===== config.mk =====
export PLATFORM = ihp-sg13g2
export DESIGN_NAME = alu_arbiter
export DESIGN_NICKNAME = d
export VERILOG_FILES = /design/src/rtl/alu_arbiter.sv
export SDC_FILE = /design/constraint.sdc
export NUM_CORES = 1
export LEC_CHECK = 0
export BUFFER_PORTS_ARGS = -buffer_cell sg13g2_buf_2
export CAP_MARGIN = 20
export CORE_MARGIN = 20
export CORE_UTILIZATION = 52
export DETAILED_ROUTE_END_ITERATION = 8
export GPL_TIMING_DRIVEN = 0
export MAX_ROUTING_LAYER = Metal4
export PLACE_DENSITY = 0.95
export SYNTH_ARGS = -nofsm -noshare
export SYNTH_HDL_FRONTEND = slang
export SYNTH_SLANG_ARGS = --single-unit

===== constraint.sdc =====
create_clock -name clk -period 2.3 [get_ports clk]
set_clock_uncertainty 0.15 [all_clocks]
set_input_delay 0 -clock clk [delete_from_list [all_inputs] [get_ports clk]]
set_output_delay 0 -clock clk [all_outputs]
set_load 0.005 [all_outputs]

===== src/rtl/alu_arbiter.sv =====
// alu_arbiter: round-robin sharing of one external combinational ALU between two requesters
module alu_arbiter #(
    parameter int WIDTH = 32,
    parameter bit FAIR  = 1'b1
) (
    input  logic             clk,
    input  logic             reset_n,
    input  logic             Req0,
    input  logic             Req1,
    input  logic [2:0]       Op0,
    input  logic [2:0]       Op1,
    input  logic [WIDTH-1:0] A0,
    input  logic [WIDTH-1:0] B0,
    input  logic [WIDTH-1:0] A1,
    input  logic [WIDTH-1:0] B1,
    output logic [1:0]       Grant,
    output logic [1:0]       Done,
    output logic [WIDTH-1:0] Result,
    output logic             Zero_Flag,
    output logic             Err,
    output logic             Busy,
    output logic [2:0]       ALUControl,
    output logic [WIDTH-1:0] ALU_A,
    output logic [WIDTH-1:0] ALU_B,
    input  logic [WIDTH-1:0] ALU_Result,
    input  logic             ALU_Zero
);
    typedef enum logic [1:0] {IDLE, EXEC, DONE} state_t;

    state_t           state, state_nx;
    logic             last_grant, last_grant_nx;
    logic             err_op, err_op_nx;
    logic [1:0]       grant_nx, done_nx;
    logic [WIDTH-1:0] result_nx, a_nx, b_nx;
    logic             zero_nx, err_nx;
    logic [2:0]       ctl_nx;
    logic             win, win_ok;
    logic [2:0]       win_op;

    // last_grant doubles as the identity of the op in flight
    assign win    = (Req0 & Req1) ? (FAIR ? ~last_grant : 1'b0) : Req1;
    assign win_op = win ? Op1 : Op0;
    assign win_ok = (win_op == 3'd0) || (win_op == 3'd1) || (win_op == 3'd2) ||
                    (win_op == 3'd6) || (win_op == 3'd7);

    always_comb begin
        state_nx      = state;
        last_grant_nx = last_grant;
        err_op_nx     = err_op;
        grant_nx      = 2'b00;
        done_nx       = 2'b00;
        result_nx     = Result;
        zero_nx       = Zero_Flag;
        err_nx        = 1'b0;
        ctl_nx        = ALUControl;
        a_nx          = ALU_A;
        b_nx          = ALU_B;
        case (state)
            IDLE: begin
                ctl_nx = 3'd0;
                a_nx   = '0;
                b_nx   = '0;
                if (Req0 | Req1) begin
                    state_nx      = EXEC;
                    last_grant_nx = win;
                    err_op_nx     = ~win_ok;
                    grant_nx      = win ? 2'b10 : 2'b01;
                    ctl_nx        = win_ok ? win_op : 3'd0;
                    a_nx          = win ? A1 : A0;
                    b_nx          = win ? B1 : B0;
                end
            end
            EXEC: begin
                state_nx  = DONE;
                result_nx = err_op ? '0 : ALU_Result;
                zero_nx   = err_op | ALU_Zero;
                done_nx   = last_grant ? 2'b10 : 2'b01;
                err_nx    = err_op;
            end
            DONE: begin
                state_nx = IDLE;
                ctl_nx   = 3'd0;
                a_nx     = '0;
                b_nx     = '0;
            end
            default: state_nx = IDLE;
        endcase
    end

    always_ff @(posedge clk or negedge reset_n) begin
        if (!reset_n) begin
            state      <= IDLE;
            last_grant <= 1'b1;
            err_op     <= 1'b0;
            Grant      <= 2'b00;
            Done       <= 2'b00;
            Result     <= '0;
            Zero_Flag  <= 1'b0;
            Err        <= 1'b0;
            Busy       <= 1'b0;
            ALUControl <= 3'd0;
            ALU_A      <= '0;
            ALU_B      <= '0;
        end else begin
            state      <= state_nx;
            last_grant <= last_grant_nx;
            err_op     <= err_op_nx;
            Grant      <= grant_nx;
            Done       <= done_nx;
            Result     <= result_nx;
            Zero_Flag  <= zero_nx;
            Err        <= err_nx;
            Busy       <= (state_nx != IDLE);
            ALUControl <= ctl_nx;
            ALU_A      <= a_nx;
            ALU_B      <= b_nx;
        end
    end
endmodule


===== ihp-sg13g2_excerpts/config.mk =====
# Some lines of ihp-sg13g2/config.mk
# A value set with ?= is a default, which the design's own settings replace.
export DONT_USE_CELLS += \
sg13g2_lgcp_1 \
sg13g2_sighold \
sg13g2_slgcp_1 \
sg13g2_dfrbp_2
export MIN_ROUTING_LAYER    ?= Metal2
export MAX_ROUTING_LAYER    ?= Metal5

===== ihp-sg13g2_excerpts/tech.lef =====
# Some lines of ihp-sg13g2/lef/sg13g2_tech.lef
LAYER Metal2
  TYPE ROUTING ;
  DIRECTION VERTICAL ;
  PITCH 0.48 ;
  WIDTH 0.20 ;
END Metal2
LAYER Metal3
  TYPE ROUTING ;
  DIRECTION HORIZONTAL ;
  PITCH 0.42 ;
  WIDTH 0.20 ;
END Metal3
LAYER Metal4
  TYPE ROUTING ;
  DIRECTION VERTICAL ;
  PITCH 0.48 ;
  WIDTH 0.20 ;
END Metal4
LAYER Metal5
  TYPE ROUTING ;
  DIRECTION HORIZONTAL ;
  PITCH 0.42 ;
  WIDTH 0.20 ;
END Metal5
# Some lines of ihp-sg13g2/lef/sg13g2_stdcell.lef
SITE CoreSite
  CLASS CORE ;
  SIZE 0.48 BY 3.78 ;
END CoreSite

===== ihp-sg13g2_excerpts/setRC.tcl =====
# Some lines of ihp-sg13g2/setRC.tcl
# Resistance in kohm and capacitance in pF, per um of wire. Final timing uses extracted values instead.
set_layer_rc -layer Metal2 -resistance 2.53519E-03 -capacitance 1.69121E-04
set_layer_rc -layer Metal3 -resistance 1.54329E-03 -capacitance 1.82832E-04
set_layer_rc -layer Metal4 -resistance 6.31424E-04 -capacitance 1.66454E-04
set_layer_rc -layer Metal5 -resistance 6.84051E-04 -capacitance 8.57431E-05
set_wire_rc -signal -resistance 2.07259E-03 -capacitance 1.73072E-04
set_wire_rc -clock -resistance 2.48603E-03 -capacitance 1.44812E-04

===== ihp-sg13g2_excerpts/cells.lib =====
/* Excerpt of the cell library that the flow read, with its values unchanged. Cells: for some kinds
   of gate, the type with the most total area after synthesis (run 1). Some cells of the worst setup
   path after layout (run 1) are included. Delay tables are given for some arcs of that path. Other
   cells, attributes and tables are omitted. */
/* ihp-sg13g2/lib/sg13g2_stdcell_typ_1p20V_25C.lib */
library (sg13g2_stdcell_typ_1p20V_25C) {
  delay_model : table_lookup;
  capacitive_load_unit (1,pf);
  leakage_power_unit : "1pW";
  time_unit : "1ns";
  voltage_unit : "1V";
  nom_temperature : 25;
  nom_voltage : 1.2;
  operating_conditions (sg13g2_stdcell_typ_1p20V_25C) {
    process : 1;
    temperature : 25;
    voltage : 1.2;
  }
  lu_table_template (TIMING_DELAY_7x7ds1) {
    variable_1 : input_net_transition;
    variable_2 : total_output_net_capacitance;
  }
  cell (sg13g2_a21o_1) {
    area : 12.7008;
    cell_leakage_power : 158.296;
    pin (X) {
      direction : "output";
      function : "((A1*A2)+B1)";
    }
    pin (A1) {
      direction : "input";
      capacitance : 0.00271758;
    }
    pin (A2) {
      direction : "input";
      capacitance : 0.00280734;
    }
    pin (B1) {
      direction : "input";
      capacitance : 0.00263163;
    }
  }
  cell (sg13g2_and2_1) {
    area : 9.072;
    cell_leakage_power : 137.61;
    pin (X) {
      direction : "output";
      function : "(A*B)";
    }
    pin (A) {
      direction : "input";
      capacitance : 0.00254256;
    }
    pin (B) {
      direction : "input";
      capacitance : 0.00253612;
    }
  }
  cell (sg13g2_buf_1) {
    area : 7.2576;
    pin (X) {
      direction : "output";
      function : "A";
      timing () {
        related_pin : "A";
        timing_sense : positive_unate;
        timing_type : combinational;
        cell_rise (TIMING_DELAY_7x7ds1) {
          index_1 ("0.0186, 0.0966, 0.174, 0.3294, 0.6408, 1.263, 2.5074");
          index_2 ("0.001, 0.0234, 0.039, 0.0648, 0.108, 0.18, 0.3");
          values ( \
            "0.0497009, 0.115315, 0.158891, 0.230819, 0.350969, 0.551218, 0.884669", \
            "0.0829743, 0.149228, 0.192875, 0.26469, 0.385024, 0.585176, 0.91895", \
            "0.103788, 0.170779, 0.214343, 0.286279, 0.406452, 0.606907, 0.940268", \
            "0.132908, 0.202704, 0.246186, 0.317797, 0.437829, 0.63809, 0.971759", \
            "0.172056, 0.249008, 0.292117, 0.363637, 0.483223, 0.683356, 1.01661", \
            "0.224761, 0.315172, 0.358203, 0.429152, 0.5489, 0.747993, 1.08054", \
            "0.295565, 0.406667, 0.45348, 0.525325, 0.64542, 0.845755, 1.1786" \
          );
        }
      }
    }
    pin (A) {
      direction : "input";
      capacitance : 0.00226339;
    }
  }
  cell (sg13g2_dfrbpq_1) {
    area : 48.9888;
    cell_leakage_power : 510.516;
    pin (Q) {
      direction : "output";
      function : "IQ";
      timing () {
        related_pin : "CLK";
        timing_sense : non_unate;
        timing_type : rising_edge;
        cell_rise (TIMING_DELAY_7x7ds1) {
          index_1 ("0.0186, 0.0966, 0.174, 0.3294, 0.6408, 1.263, 2.5074");
          index_2 ("0.001, 0.0234, 0.039, 0.0648, 0.108, 0.18, 0.3");
          values ( \
            "0.156312, 0.221556, 0.264872, 0.336742, 0.456284, 0.655461, 0.98727", \
            "0.193883, 0.259702, 0.303134, 0.374646, 0.494267, 0.693571, 1.02603", \
            "0.219552, 0.28525, 0.328671, 0.400172, 0.519756, 0.718981, 1.05283", \
            "0.258003, 0.323679, 0.367198, 0.438686, 0.558207, 0.75734, 1.0894", \
            "0.313349, 0.378983, 0.422406, 0.494019, 0.613563, 0.812697, 1.14462", \
            "0.389671, 0.455303, 0.498808, 0.570266, 0.689911, 0.889149, 1.22102", \
            "0.492522, 0.55849, 0.601935, 0.673454, 0.793027, 0.992345, 1.32417" \
          );
        }
      }
    }
    pin (CLK) {
      direction : "input";
      capacitance : 0.00276968;
    }
    pin (D) {
      direction : "input";
      capacitance : 0.00141962;
    }
    pin (RESET_B) {
      direction : "input";
      capacitance : 0.00508666;
    }
    ff (IQ,IQN) {
      clear : "RESET_B'";
      clocked_on : "CLK";
      next_state : "D";
    }
  }
  cell (sg13g2_mux2_1) {
    area : 18.144;
    cell_leakage_power : 246.339;
    pin (X) {
      direction : "output";
      function : "(!S*A0)+(S*A1)";
    }
    pin (A0) {
      direction : "input";
      capacitance : 0.00278055;
    }
    pin (A1) {
      direction : "input";
      capacitance : 0.00288461;
    }
    pin (S) {
      direction : "input";
      capacitance : 0.00505031;
    }
  }
  cell (sg13g2_o21ai_1) {
    area : 9.072;
    cell_leakage_power : 126.64;
    pin (Y) {
      direction : "output";
      function : "!((A1+A2)*B1)";
    }
    pin (A1) {
      direction : "input";
      capacitance : 0.00337155;
    }
    pin (A2) {
      direction : "input";
      capacitance : 0.0033406;
    }
    pin (B1) {
      direction : "input";
      capacitance : 0.00320963;
    }
  }
}

Word level (Yosys, flattened, before mapping)
Index checks and enable logic that the tools add are counted.
Storage, ports and cells
  bits in registers: 110
  word-level logic and storage cells: 52
Cells by class
  equality and inequality tests: 6
  bitwise logic cells: 5
  reduce and logical (&&, ||, !) cells: 9
  muxes and demuxes: 20
Operator list (count)
  two-way mux 32 bit: 5
  one-hot mux 32 bit (2 select lines): 2
  two-way mux 2 bit: 6
  two-way mux 3 bit: 3
  == test 3 bit (second input constant): 2
  one-hot mux 3 bit (2 select lines): 1
  logical OR 1 bit: 4
  one-hot mux 2 bit (2 select lines): 1
  nonzero test 2 bit: 2
  == test 3 x 1 -> 1 bit (second input constant): 1
  == test 3 x 2 -> 1 bit (second input constant): 1
  logical NOT 3 bit: 1
  == test 2 x 1 -> 1 bit (second input constant): 1
  == test 2 bit (second input constant): 1
  logical NOT 2 bit: 1
  two-way mux 1 bit: 2
  NOT 1 bit: 2
  OR 1 bit: 2
  AND reduction 2 bit: 1
  bitwise AND 1 bit: 1

Logic depth before layout (Yosys ltp)
Gate-level depths: netlist (run 1).
  depth after elaboration: 11
  depth in mapped cells: 8

Least setup slack after synthesis (run 1)
No wires, ideal clock.
  kind: register to register
  from: register last_grant
  to: register ALU_A[0]
  clock period less this slack: 1.166 ns
  data required time: 2.031 ns
  stages on the path, launching flop included: 8
  setup slack: 1.134 ns
  data arrival time: 0.898 ns
  setup time: 0.119 ns
  path buffers: 3
  cell sequence: dfrbpq_1 nand2b_2 and2_1 buf_4 buf_16 buf_16 mux2_1 a21o_1
Between the ends
  word-level cells in the longest chain between the ends: 5
Ends and longest elaborated chain
  from (decl): RTL line 31  | logic last_grant, last_grant_nx;
  from (signal assigned): RTL line 106  | last_grant <= last_grant_nx;
  NOT 1 bit: RTL line 41  | assign win = (Req0 & Req1) ? (FAIR ? ~last_grant : 1'b0) : Req1;
  two-way mux 1 bit: RTL line 41
  two-way mux 32 bit: RTL line 69  | a_nx = win ? A1 : A0;
  two-way mux 32 bit: RTL line 63  | if (Req0 | Req1) begin
  one-hot mux 32 bit (2 select lines): RTL line 58  | case (state)
  to (signal assigned): RTL line 115  | ALU_A <= a_nx;
  to (decl): RTL line 23  | output logic [WIDTH-1:0] ALU_A,
No other way between the ends.
A chain may end at the register's enable or synchronous reset.

Worst setup path in the final report (run 1)
Ends and elaborated chain as after synthesis.

Use of the excerpt's cells after synthesis (run 1)
Cells by type
  dfrbpq_1: count 110, area of all instances 5388.8 sq um
  mux2_1: count 65, area of all instances 1179.4 sq um
  a21o_1: count 67, area of all instances 851.0 sq um
  and2_1: count 67, area of all instances 607.8 sq um
  o21ai_1: count 37, area of all instances 335.7 sq um
  buf_1: count 14, area of all instances 101.6 sq um
  other types (18): count 118, area of all instances 1213.8 sq um
  total: count 478, area of all instances 9678.0 sq um

Slew, load and delay along the final worst setup path (run 1)
Loads are pin plus wire capacitance. Wire resistance can move a delay away from a plain table lookup.
Start of the path
  kind: register to register
  clock arrival at the launching flip-flop: 0.3410 ns
Arc by arc
  dfrbpq_1: arc CLK->Q, edges rise->rise, wire delay to the input 0.0000 ns, slew at the input 0.0395 ns, fanout 5, load 0.0228 pF, cell delay 0.2300 ns, output arrival 0.5710 ns
  nand2b_2: arc A_N->Y, edges rise->rise, wire delay to the input 0.0002 ns, slew at the input 0.0992 ns, fanout 4, load 0.0160 pF, cell delay 0.1306 ns, output arrival 0.7019 ns
  and2_1: arc B->X, edges rise->rise, wire delay to the input 0.0002 ns, slew at the input 0.0502 ns, fanout 1, load 0.0085 pF, cell delay 0.1064 ns, output arrival 0.8086 ns
  buf_4: arc A->X, edges rise->rise, wire delay to the input 0.0001 ns, slew at the input 0.0470 ns, fanout 4, load 0.0367 pF, cell delay 0.1152 ns, output arrival 0.9239 ns
  buf_16: arc A->X, edges rise->rise, wire delay to the input 0.0003 ns, slew at the input 0.0522 ns, fanout 3, load 0.0340 pF, cell delay 0.0787 ns, output arrival 1.0029 ns
  buf_1: arc A->X, edges rise->rise, wire delay to the input 0.0003 ns, slew at the input 0.0237 ns, fanout 8, load 0.1172 pF, cell delay 0.3768 ns, output arrival 1.3800 ns
  buf_16: arc A->X, edges rise->rise, wire delay to the input 0.0040 ns, slew at the input 0.4782 ns, fanout 3, load 0.0231 pF, cell delay 0.1819 ns, output arrival 1.5660 ns
  mux2_1: arc S->X, edges rise->fall, wire delay to the input 0.0006 ns, slew at the input 0.0405 ns, fanout 1, load 0.0053 pF, cell delay 0.1607 ns, output arrival 1.7272 ns
  dlygate4sd3_1: arc A->X, edges fall->fall, wire delay to the input 0.0001 ns, slew at the input 0.0406 ns, fanout 1, load 0.0128 pF, cell delay 0.4121 ns, output arrival 2.1393 ns
  a21o_1: arc A2->X, edges fall->fall, wire delay to the input 0.0003 ns, slew at the input 0.0666 ns, fanout 1, load 0.0062 pF, cell delay 0.1347 ns, output arrival 2.2744 ns
At the end point
  data arrival time: 2.2744 ns
  data required time: 2.3772 ns
  setup slack: 0.1028 ns

==> metrics.txt, run 1 <==
Resize count post-CTS 0; die height ~180 um; maxcap violations 0; Starting DRT DRC Count about 550; antenna viol nets, final 0; setup ws final 0.103 ns; Pre-antenna DRT Iters 5; total die area 31100 um2; Syn Nets approximately 650; CTS tree done; R2R setup slack ~0.10 ns; Hold EP Result[24]; Crit path arrival time 2.27 ns; hold path depth 4; Power Density roughly 520 nW/um2; synth top area cells dfrbpq_1, mux2_1, a21o_1; clock root buffer buf_4; gr ovfl total 0; share of the synthesized area in the top cell type 0.557; Reg area roughly 5400 um2; Num CTS Buffers 17; die width around 180 um; vias in the first global route 6270; H-tree depth 4; Worst Hold Class primary input to flop; Tot Pwr a little over 8 mW; leading area contributor after synthesis dfrbpq_1; routability cong. slightly above 0.8; GRT Resource Usage Total 0.219; Placed Instance Area roughly 13000 um2; final-report max-slew violation count 0; setup TNS 0 ns; Setup WS pre-CTS around 0.26 ns; Required @ worst endpoint roughly 2.4 ns; Fillers 479; Worst slew margin 0.809; CTS Buffer Depth 2; worst slew pin tran 0.478 ns; Reg clk slew, reported paths around 0.04 ns; FF-to-FF Start last_grant; R2R depth 9; final WL roughly 39000 um; commonest non-fill, non-tap cells in the layout buf_2, dlygate4sd3_1, dfrbpq_1; crit path kind flop to flop; DRC 0; Area Overhead vs Synth 63.2%; final layout net count between 1000 and 1500; Final Instance Area roughly 16000 um2; TAP cells 0; Tmin final approximately 2.2 ns; Starting Density 0.539; Crit Path Max Fanout 8; failing checks max-fanout violations; CTS hold repair buffers roughly 170; Buffers on Ports 276; Synth Instances about 480; max-fanout violation count 1; area of the multi-input gates between 3000 and 4000 um2; core area ~18000 um2; Clk Latency, worst-skew pair 0.34 ns; Clock Sinks 110; Hold Vio Cnt, Final 0; post-CTS setup buffers 0; via count around 6300; routed len/inst about 40 um; Max Fclk around 460 MHz; share of cells above drive strength 1 0.319; commonest non-fill, non-tap cell in the layout buf_2; worst r2r dst ALU_A[0]; Cell variety after synth 24; row count 35; antenna cells 0; Worst VDD drop slightly above 0.006 V; status finished with violations; Hold Slack around 0.076 ns; Critical Path Sink Type flop; Leakage Power 329 nW; Final period util 0.955; largest net degree at the start of global routing 17; global-route wire length before repair about 53000 um; antenna violations before repair 0; Hold Startpoint ALU_Result[24]; RSZ-0062 raised after global routing no; sequential fraction of the synthesis area 0.557; CP startpoint kind flop; DR vias/cell about 6.4; cell area after technology mapping 9680 um2; dpl hpwl approximately 22000 um; IO Pins between 200 and 300; Final Setup Violations 0; Yosys reg bits 110; Syn Area/Cell approximately 20 um2; Ys Warns 1
-- metal layers --
| metal | GRT usage | vias up | wire, um |
|---|---|---|---|
| Metal1 | - | 2741 | - |
| Metal2 | 0.428 | 3106 | 19600 |
| Metal3 | 0.211 | 499 | 15100 |
| Metal4 | 0.0216 | 0 | 4190 |
| Metal5 | - | - | 0 |
-- layout make-up --
type / count / share of cell area
multi-input combinational: 328 / 0.238
buffer: 36 / 0.0319
timing repair buffer: 499 / 0.362
inverter: 4 / 0.00149
clock buffer: 17 / 0.0248
clock inverter: 2 / 0.000689
sequential: 110 / 0.341
-- how the worst max path moves through the flow --
stage | startpoint | end | depth (start not counted)
floorplan | last_grant | ALU_A[0] | 7
global placement | reset_n | Result[17] | 1
detailed placement | last_grant | ALU_A[24] | 9
CTS | last_grant | ALU_A[11] | 9
global route | last_grant | ALU_A[0] | 9
finish | last_grant | ALU_A[0] | 9
-- through the flow --
stage / util / instances
2_1_floorplan: - / 478
3_3_place_gp: 0.678 / 754
3_5_place_dp: 0.697 / 801
4_1_cts: 0.869 / 985
5_1_grt: 0.879 / 996
6_report: 0.879 / 996
-- worst max-delay path: stages (launching register included) --
cell	delay (ns)
dfrbpq_1	0.23
nand2b_2	0.13
and2_1	0.11
buf_4	0.12
buf_16	0.08
buf_1	0.38
buf_16	0.18
mux2_1	0.16
dlygate4sd3_1	0.41
a21o_1	0.13
-- registers in the layout, summed over array words and instances, names as in the netlist, 2 cells and up --
signal	cells
ALU_B	32
ALUControl	3
Done	2
Result	32
Grant	2
state	2
ALU_A	32
-- power by group --
part           switching [mW]  internal [mW]  total [mW]
clock network           0.492          0.529        1.02
logic                    1.44           1.57        3.01
registers               0.361           3.79        4.16
-- Yosys cell counts, drive strengths merged --
library cell / n
inv: 4
buf: 36
a21o: 67
xnor2: 2
nor2: 5
and2: 67
dfrbpq: 110
nand3b: 1
mux2: 65
o21ai: 37
a21oi: 2
nand2: 38
nand2b: 37
nand4: 3
nand3: 2
a22oi: 1
nor2b: 1
-- kinds of logic (layout without fill, tap and decap cells) --
| logic type | Yosys count | count (layout) | synth area share |
|---|---|---|---|
| muxes | 65 | 65 | 0.122 |
| xor gates and xnor gates | 2 | 2 | 0.00300 |
| and+or+nand+nor | 154 | 154 | 0.138 |
| DFF | 110 | 110 | 0.557 |
| AOI/OAI and AO/OA | 107 | 107 | 0.126 |
| buffers and inverters | 40 | 558 | 0.0546 |
No activity file was read; power rests on OpenSTA's default activity.
==> run 2, diff against run 1 <==
Settings changed: CORE_UTILIZATION 52 to 48, PLACE_DENSITY 0.95 to 0.93.
Clock period 2.3 ns to 2.2 ns, I/O delays scaled along.
==> metrics.txt, run 2 (synthesized netlist as in run 1, its figures left out) <==
status finished with violations (unchanged); failing checks max-fanout violations (unchanged); IO Pins 277 (unchanged); Max Fclk 479 MHz (was 455 MHz); routed len/inst 36.7 um (was 39.0 um); row count 36 (was 35); Leakage Power 396 nW (was 329 nW); Worst VDD drop 0.0134 V (was 0.00614 V); R2R setup slack 0.11 ns (was 0.10 ns); Final period util 0.949 (was 0.955); dpl hpwl 21900 um (was 22500 um); via count 6080 (was 6346); global-route wire length before repair 50900 um (was 53200 um); Clk pwr share 0.183 (was 0.125); setup TNS 0 ns (unchanged); P_int 6.71 mW (was 5.89 mW); Worst Hold Class primary input to flop (unchanged); Critical Path Sink Type flop (unchanged); Clock Sinks 110 (unchanged); Final Instance Area 16200 um2 (was 15800 um2); DR vias/cell 6.09 (was 6.37); Final Setup Violations 0 (unchanged); clock root buffer buf_8 (was buf_4); Tmin final 2.09 ns (was 2.20 ns); CTS Buffer Depth 2 (unchanged); die width 182 um (was 176 um); routability cong. 0.807 (was 0.824); Area Overhead vs Synth 67.0% (was 63.2%); Hold Vio Cnt, Final 0 (unchanged); Required @ worst endpoint 2.22 ns (was 2.38 ns); commonest non-fill, non-tap cell in the layout buf_2 (unchanged); largest net degree at the start of global routing 17 (unchanged); Starting Density 0.502 (was 0.539); antenna cells 0 (unchanged); CP peak stage delay 0.41 ns (about the same); post-CTS setup buffers 0 (unchanged); Metal3 Usage GRT 0.193 (was 0.211); NetSw 2.38 mW (was 2.29 mW); final WL 36600 um (was 38800 um); GR Util Metal4 0.0178 (was 0.0216); Starting DRT DRC Count 528 (was 547); Power Density 563 nW/um2 (was 518 nW/um2); Crit path arrival time 2.11 ns (was 2.27 ns); maxcap violations 0 (unchanged); final-report max-slew violation count 0 (unchanged); Placed Instance Area 12500 um2 (about the same); Buffers on Ports 276 (unchanged); Logic pwr share 0.342 (was 0.368); cells along the critical path buf_2 > nor2_2 > nand2b_1 > buf_4 > inv_2 > buf_8 > buf_2 > nand4_1 > dlygate4sd3_1 > nand3_1 > dlygate4sd3_1 (was nand2b_2 > and2_1 > buf_4 > buf_16 > buf_1 > buf_16 > mux2_1 > dlygate4sd3_1 > a21o_1); antenna viol nets, final 0 (unchanged); commonest non-fill, non-tap cells in the layout buf_2, dlygate4sd3_1, dfrbpq_1 (unchanged); Top Registers ALU_A x32, ALU_B x32, Result x32 (unchanged); GRT Resource Usage Total 0.195 (was 0.219); CP startpoint kind flop (unchanged); vias in the first global route 6112 (was 6270); Fillers 584 (was 479); DRC 0 (unchanged); area of the multi-input gates 3760 um2 (unchanged); Reg clk slew, reported paths 0.03 ns (was 0.04 ns); Crit-path slowest cell dlygate4sd3_1 (unchanged); gr ovfl total 0 (unchanged); core area 19300 um2 (was 18000 um2); share of cells above drive strength 1 0.321 (was 0.319); total die area 33100 um2 (was 31100 um2); RSZ-0062 raised after global routing no (unchanged); antenna violations before repair 0 (unchanged); TAP cells 0 (unchanged); max-fanout violation count 1 (unchanged); H-tree depth 4 (unchanged); Pre-antenna DRT Iters 5 (unchanged); Num CTS Buffers 17 (unchanged); Crit Path Max Fanout 8 (unchanged); die height 182 um (was 176 um); gr busiest metal Metal2 (unchanged); crit path kind flop to flop (unchanged); final layout net count 1169 (was 1167); Clk Latency, worst-skew pair 0.29 ns (was 0.34 ns); CTS tree done (unchanged); Metal2 Use GR 0.375 (was 0.428); Seq pwr share 0.474 (was 0.508); Worst slew margin 0.886 (was 0.809); Sw Share 0.262 (was 0.280); Hold Slack 0.112 ns (was 0.0758 ns); Reg area 5390 um2 (unchanged); worst slew pin tran 0.286 ns (was 0.478 ns)
-- run 2: changes by cell type in the layout (fill, tap and decap cells not counted), sizes merged --
| cell | previous run | this run |
|---|---|---|
| buf | 377 | 379 |
-- run 2: timing repair --
| item | in CTS | in global routing |
|---|---|---|
| hold endpoints to repair | 106 | 10 |
| hold buffers | 165 | 10 |
| setup endpoints to repair | 0 | 9 |
| resized for setup | 0 | 2 |
-- run 2: per-layer routing --
layer | wire length (um) | up-vias
Metal1 | - | 2745
Metal2 | 19200 | 2939
Metal3 | 14500 | 396
Metal4 | 2930 | 0
Metal5 | 0 | -
-- run 2: layout make-up --
cell class | count | share of cell area
buffer | 36 | 0.0312
clock buffer | 17 | 0.0464
clock inverter | 2 | 0.000673
inverter | 4 | 0.00146
multi-input combinational | 328 | 0.233
sequential | 110 | 0.333
timing repair buffer | 501 | 0.354
-- run 2: critical path: cells and delay by family, from the launching register on --
kind	cells	cell delay, ns
and+or+nand+nor	4	0.35
DFF	1	0.16
buffers and inverters	7	1.30
-- run 2: power groups by stage --
stage	clock (mW)	sequential (mW)	combinational, mW
6_report	1.67	4.31	3.11
3_5_place_dp	0	4.26	2.62
4_1_cts	1.66	4.25	2.91
5_1_grt	1.74	4.36	3.31
3_3_place_gp	0	4.24	2.43
2_1_floorplan	0	4.24	1.29
-- run 2: final timing paths --
kind | from | end | cells after the start
worst max-delay path | state[0] | ALUControl[0] | 11
worst min-delay path | ALU_Result[28] | Result[28] | 4
worst max register to register | state[0] | ALUControl[0] | 11
worst min register to register | Result[26] | Result[26] | 2
max in group asynchronous | reset_n | Result[9] | 6
min in group asynchronous | reset_n | ALU_A[7] | 3
-- run 2: through the flow --
| step | power (mW) | setup slack (ns) | utilization | instances |
|---|---|---|---|---|
| 6_report | 9.09 | 0.112 | 0.839 | 998 |
| 5_1_grt | 9.41 | 0.0163 | 0.839 | 998 |
| 4_1_cts | 8.82 | 0.0607 | 0.830 | 988 |
| 3_3_place_gp | 6.67 | 0.469 | 0.632 | 754 |
| 2_1_floorplan | 5.53 | 1.03 | - | 478 |
| 3_5_place_dp | 6.88 | 0.158 | 0.651 | 804 |
==> run 3, diff against run 2 <==
Settings changed: CORE_UTILIZATION 48 to 49, CTS_BUF_LIST set to sg13g2_buf_8, PLACE_DENSITY 0.93 to 0.94.
==> metrics.txt, run 3 (synthesized netlist as in run 1, its figures left out) <==
status finished with violations (unchanged); failing checks max-fanout violations (unchanged); Top Registers ALU_A x32, ALU_B x32, Result x32 (unchanged); final layout net count 1167 (was 1169); die height 181 um (was 182 um); Metal3 wire length 13800 um (was 14500 um); CP peak stage delay 0.40 ns (was 0.41 ns); Num CTS Buffers 17 (unchanged); max-fanout violation count 1 (unchanged); setup ws final 0.189 ns (was 0.112 ns); antenna violations before repair 0 (unchanged); Buffers on Ports 276 (unchanged); Starting Density 0.507 (was 0.502); total die area 32600 um2 (was 33100 um2); Setup WS pre-CTS 0.200 ns (was 0.158 ns); Clock Sinks 110 (unchanged); largest net degree at the start of global routing 17 (unchanged); core area 19100 um2 (was 19300 um2); row count 36 (unchanged); antenna cells 0 (unchanged); DRC 0 (unchanged); clock root buffer buf_8 (unchanged); Crit-path slowest cell dlygate4sd3_1 (unchanged); Hold EP err_op (was Result[28]); cells along the critical path nand2b_2 > and2_1 > buf_4 > buf_16 > buf_2 > buf_16 > mux2_1 > dlygate4sd3_1 > a21o_1 (was buf_2 > nor2_2 > nand2b_1 > buf_4 > inv_2 > buf_8 > buf_2 > nand4_1 > dlygate4sd3_1 > nand3_1 > dlygate4sd3_1); Crit path arrival time 1.97 ns (was 2.11 ns); RSZ-0062 raised after global routing no (unchanged); Worst slew margin 0.884 (was 0.886); worst r2r dst ALU_A[4] (was ALUControl[0]); die width 181 um (was 182 um); share of cells above drive strength 1 0.320 (was 0.321); Required @ worst endpoint 2.16 ns (was 2.22 ns); IO Pins 277 (unchanged); routed len/inst 37.0 um (was 36.7 um); Crit path top cell by count buf_16; Crit Path Max Fanout 8 (unchanged); Reg clk slew, reported paths 0.03 ns (about the same); Leakage Power 394 nW (was 396 nW); post-CTS setup buffers 0 (unchanged); global-route wire length before repair 51900 um (was 50900 um); CTS tree done (unchanged); Pre-antenna DRT Iters 5 (unchanged); Worst VDD drop 0.00755 V (was 0.0134 V); worst slew pin tran 0.291 ns (was 0.286 ns); gr ovfl total 0 (unchanged); Hold Slack 0.00717 ns (was 0.112 ns); Final Setup Violations 0 (unchanged); Metal2 wire length 19700 um (was 19200 um); final-report max-slew violation count 0 (unchanged); antenna viol nets, final 0 (unchanged); Tmin final 2.01 ns (was 2.09 ns); Final period util 0.914 (was 0.949); commonest non-fill, non-tap cells in the layout buf_2, dlygate4sd3_1, dfrbpq_1 (unchanged); GRT Resource Usage Total 0.203 (was 0.195); routability cong. 0.783 (was 0.807); Clk Latency, worst-skew pair 0.23 ns (was 0.29 ns); Area Overhead vs Synth 63.2% (was 67.0%); Power Density 536 nW/um2 (was 563 nW/um2); DR vias/cell 6.16 (was 6.09); CP startpoint kind flop (unchanged); Starting DRT DRC Count 508 (was 528); CTS Buffer Depth 2 (unchanged); via count 6140 (was 6080); hold path depth 4 (unchanged); H-tree depth 4 (unchanged); Critical Path Sink Type flop (unchanged); Hold Startpoint Op1[2] (was ALU_Result[28]); final WL 36800 um (was 36600 um); TAP cells 0 (unchanged); maxcap violations 0 (unchanged); crit path kind flop to flop (unchanged); setup TNS 0 ns (unchanged); Hold Vio Cnt, Final 0 (unchanged); Metal4 wire len 3290 um (was 2930 um); dpl hpwl 21900 um (about the same); Final Instance Area 15800 um2 (was 16200 um2); Placed Instance Area 12500 um2 (about the same); Worst Hold Class primary input to flop (unchanged); R2R depth 9 (was 11); R2R setup slack 0.19 ns (was 0.11 ns); commonest non-fill, non-tap cell in the layout buf_2 (unchanged); vias in the first global route 6059 (was 6112); FF-to-FF Start last_grant (was state[0]); Max Fclk 497 MHz (was 479 MHz)
## run 3: per-layer routing
| layer | up-vias | part of all wire | global-route usage |
|---|---|---|---|
| Metal1 | 2740 | - | - |
| Metal4 | 0 | 0.089 | 0.0189 |
| Metal5 | - | 0 | - |
| Metal3 | 416 | 0.38 | 0.192 |
| Metal2 | 2984 | 0.54 | 0.399 |
## run 3: metrics by stage
step | total power, mW | util | cells
final | 8.46 | 0.828 | 996
after floorplan | 5.53 | - | 478
after detailed placement | 6.87 | 0.657 | 803
after CTS | 8.19 | 0.820 | 987
after global routing | 8.78 | 0.828 | 996
after global placement | 6.66 | 0.639 | 754
## run 3: worst max path at each step
stage / endpoint / cells after the start / start
2_1_floorplan: ALU_A[0] / 7 / last_grant
3_3_place_gp: ALU_B[4] / 1 / reset_n
3_5_place_dp: ALU_A[14] / 9 / last_grant
4_1_cts: ALU_A[4] / 9 / last_grant
5_1_grt: ALU_A[4] / 9 / last_grant
6_report: ALU_A[4] / 9 / last_grant
## run 3: cell type report
type | count | area, um2
timing repair buffer | 499 | 5700
clock inverter | 2 | 10.9
buffer | 36 | 504
clock buffer | 17 | 401
fill | 600 | 3280
multi-input combinational | 328 | 3760
sequential | 110 | 5390
inverter | 4 | 23.6
## run 3: repair_timing
action / in CTS / in global routing
hold endpoints to repair: 103 / 8
gates resized for setup: 0 / 1
setup endpoints to repair: 0 / 6
hold buffers: 165 / 9
## run 3: power breakdown
part | switching, mW | internal [mW]
combinational | 1.45 | 1.64
clock | 0.506 | 0.567
sequential | 0.326 | 3.97
## run 3: worst max-delay path: cells and delay by family (launching register included)
| kind | cells | cell delay, ns |
|---|---|---|
| flops | 1 | 0.23 |
| compound gates | 1 | 0.13 |
| simple gates | 2 | 0.25 |
| buf+inv | 5 | 0.96 |
| mux | 1 | 0.16 |
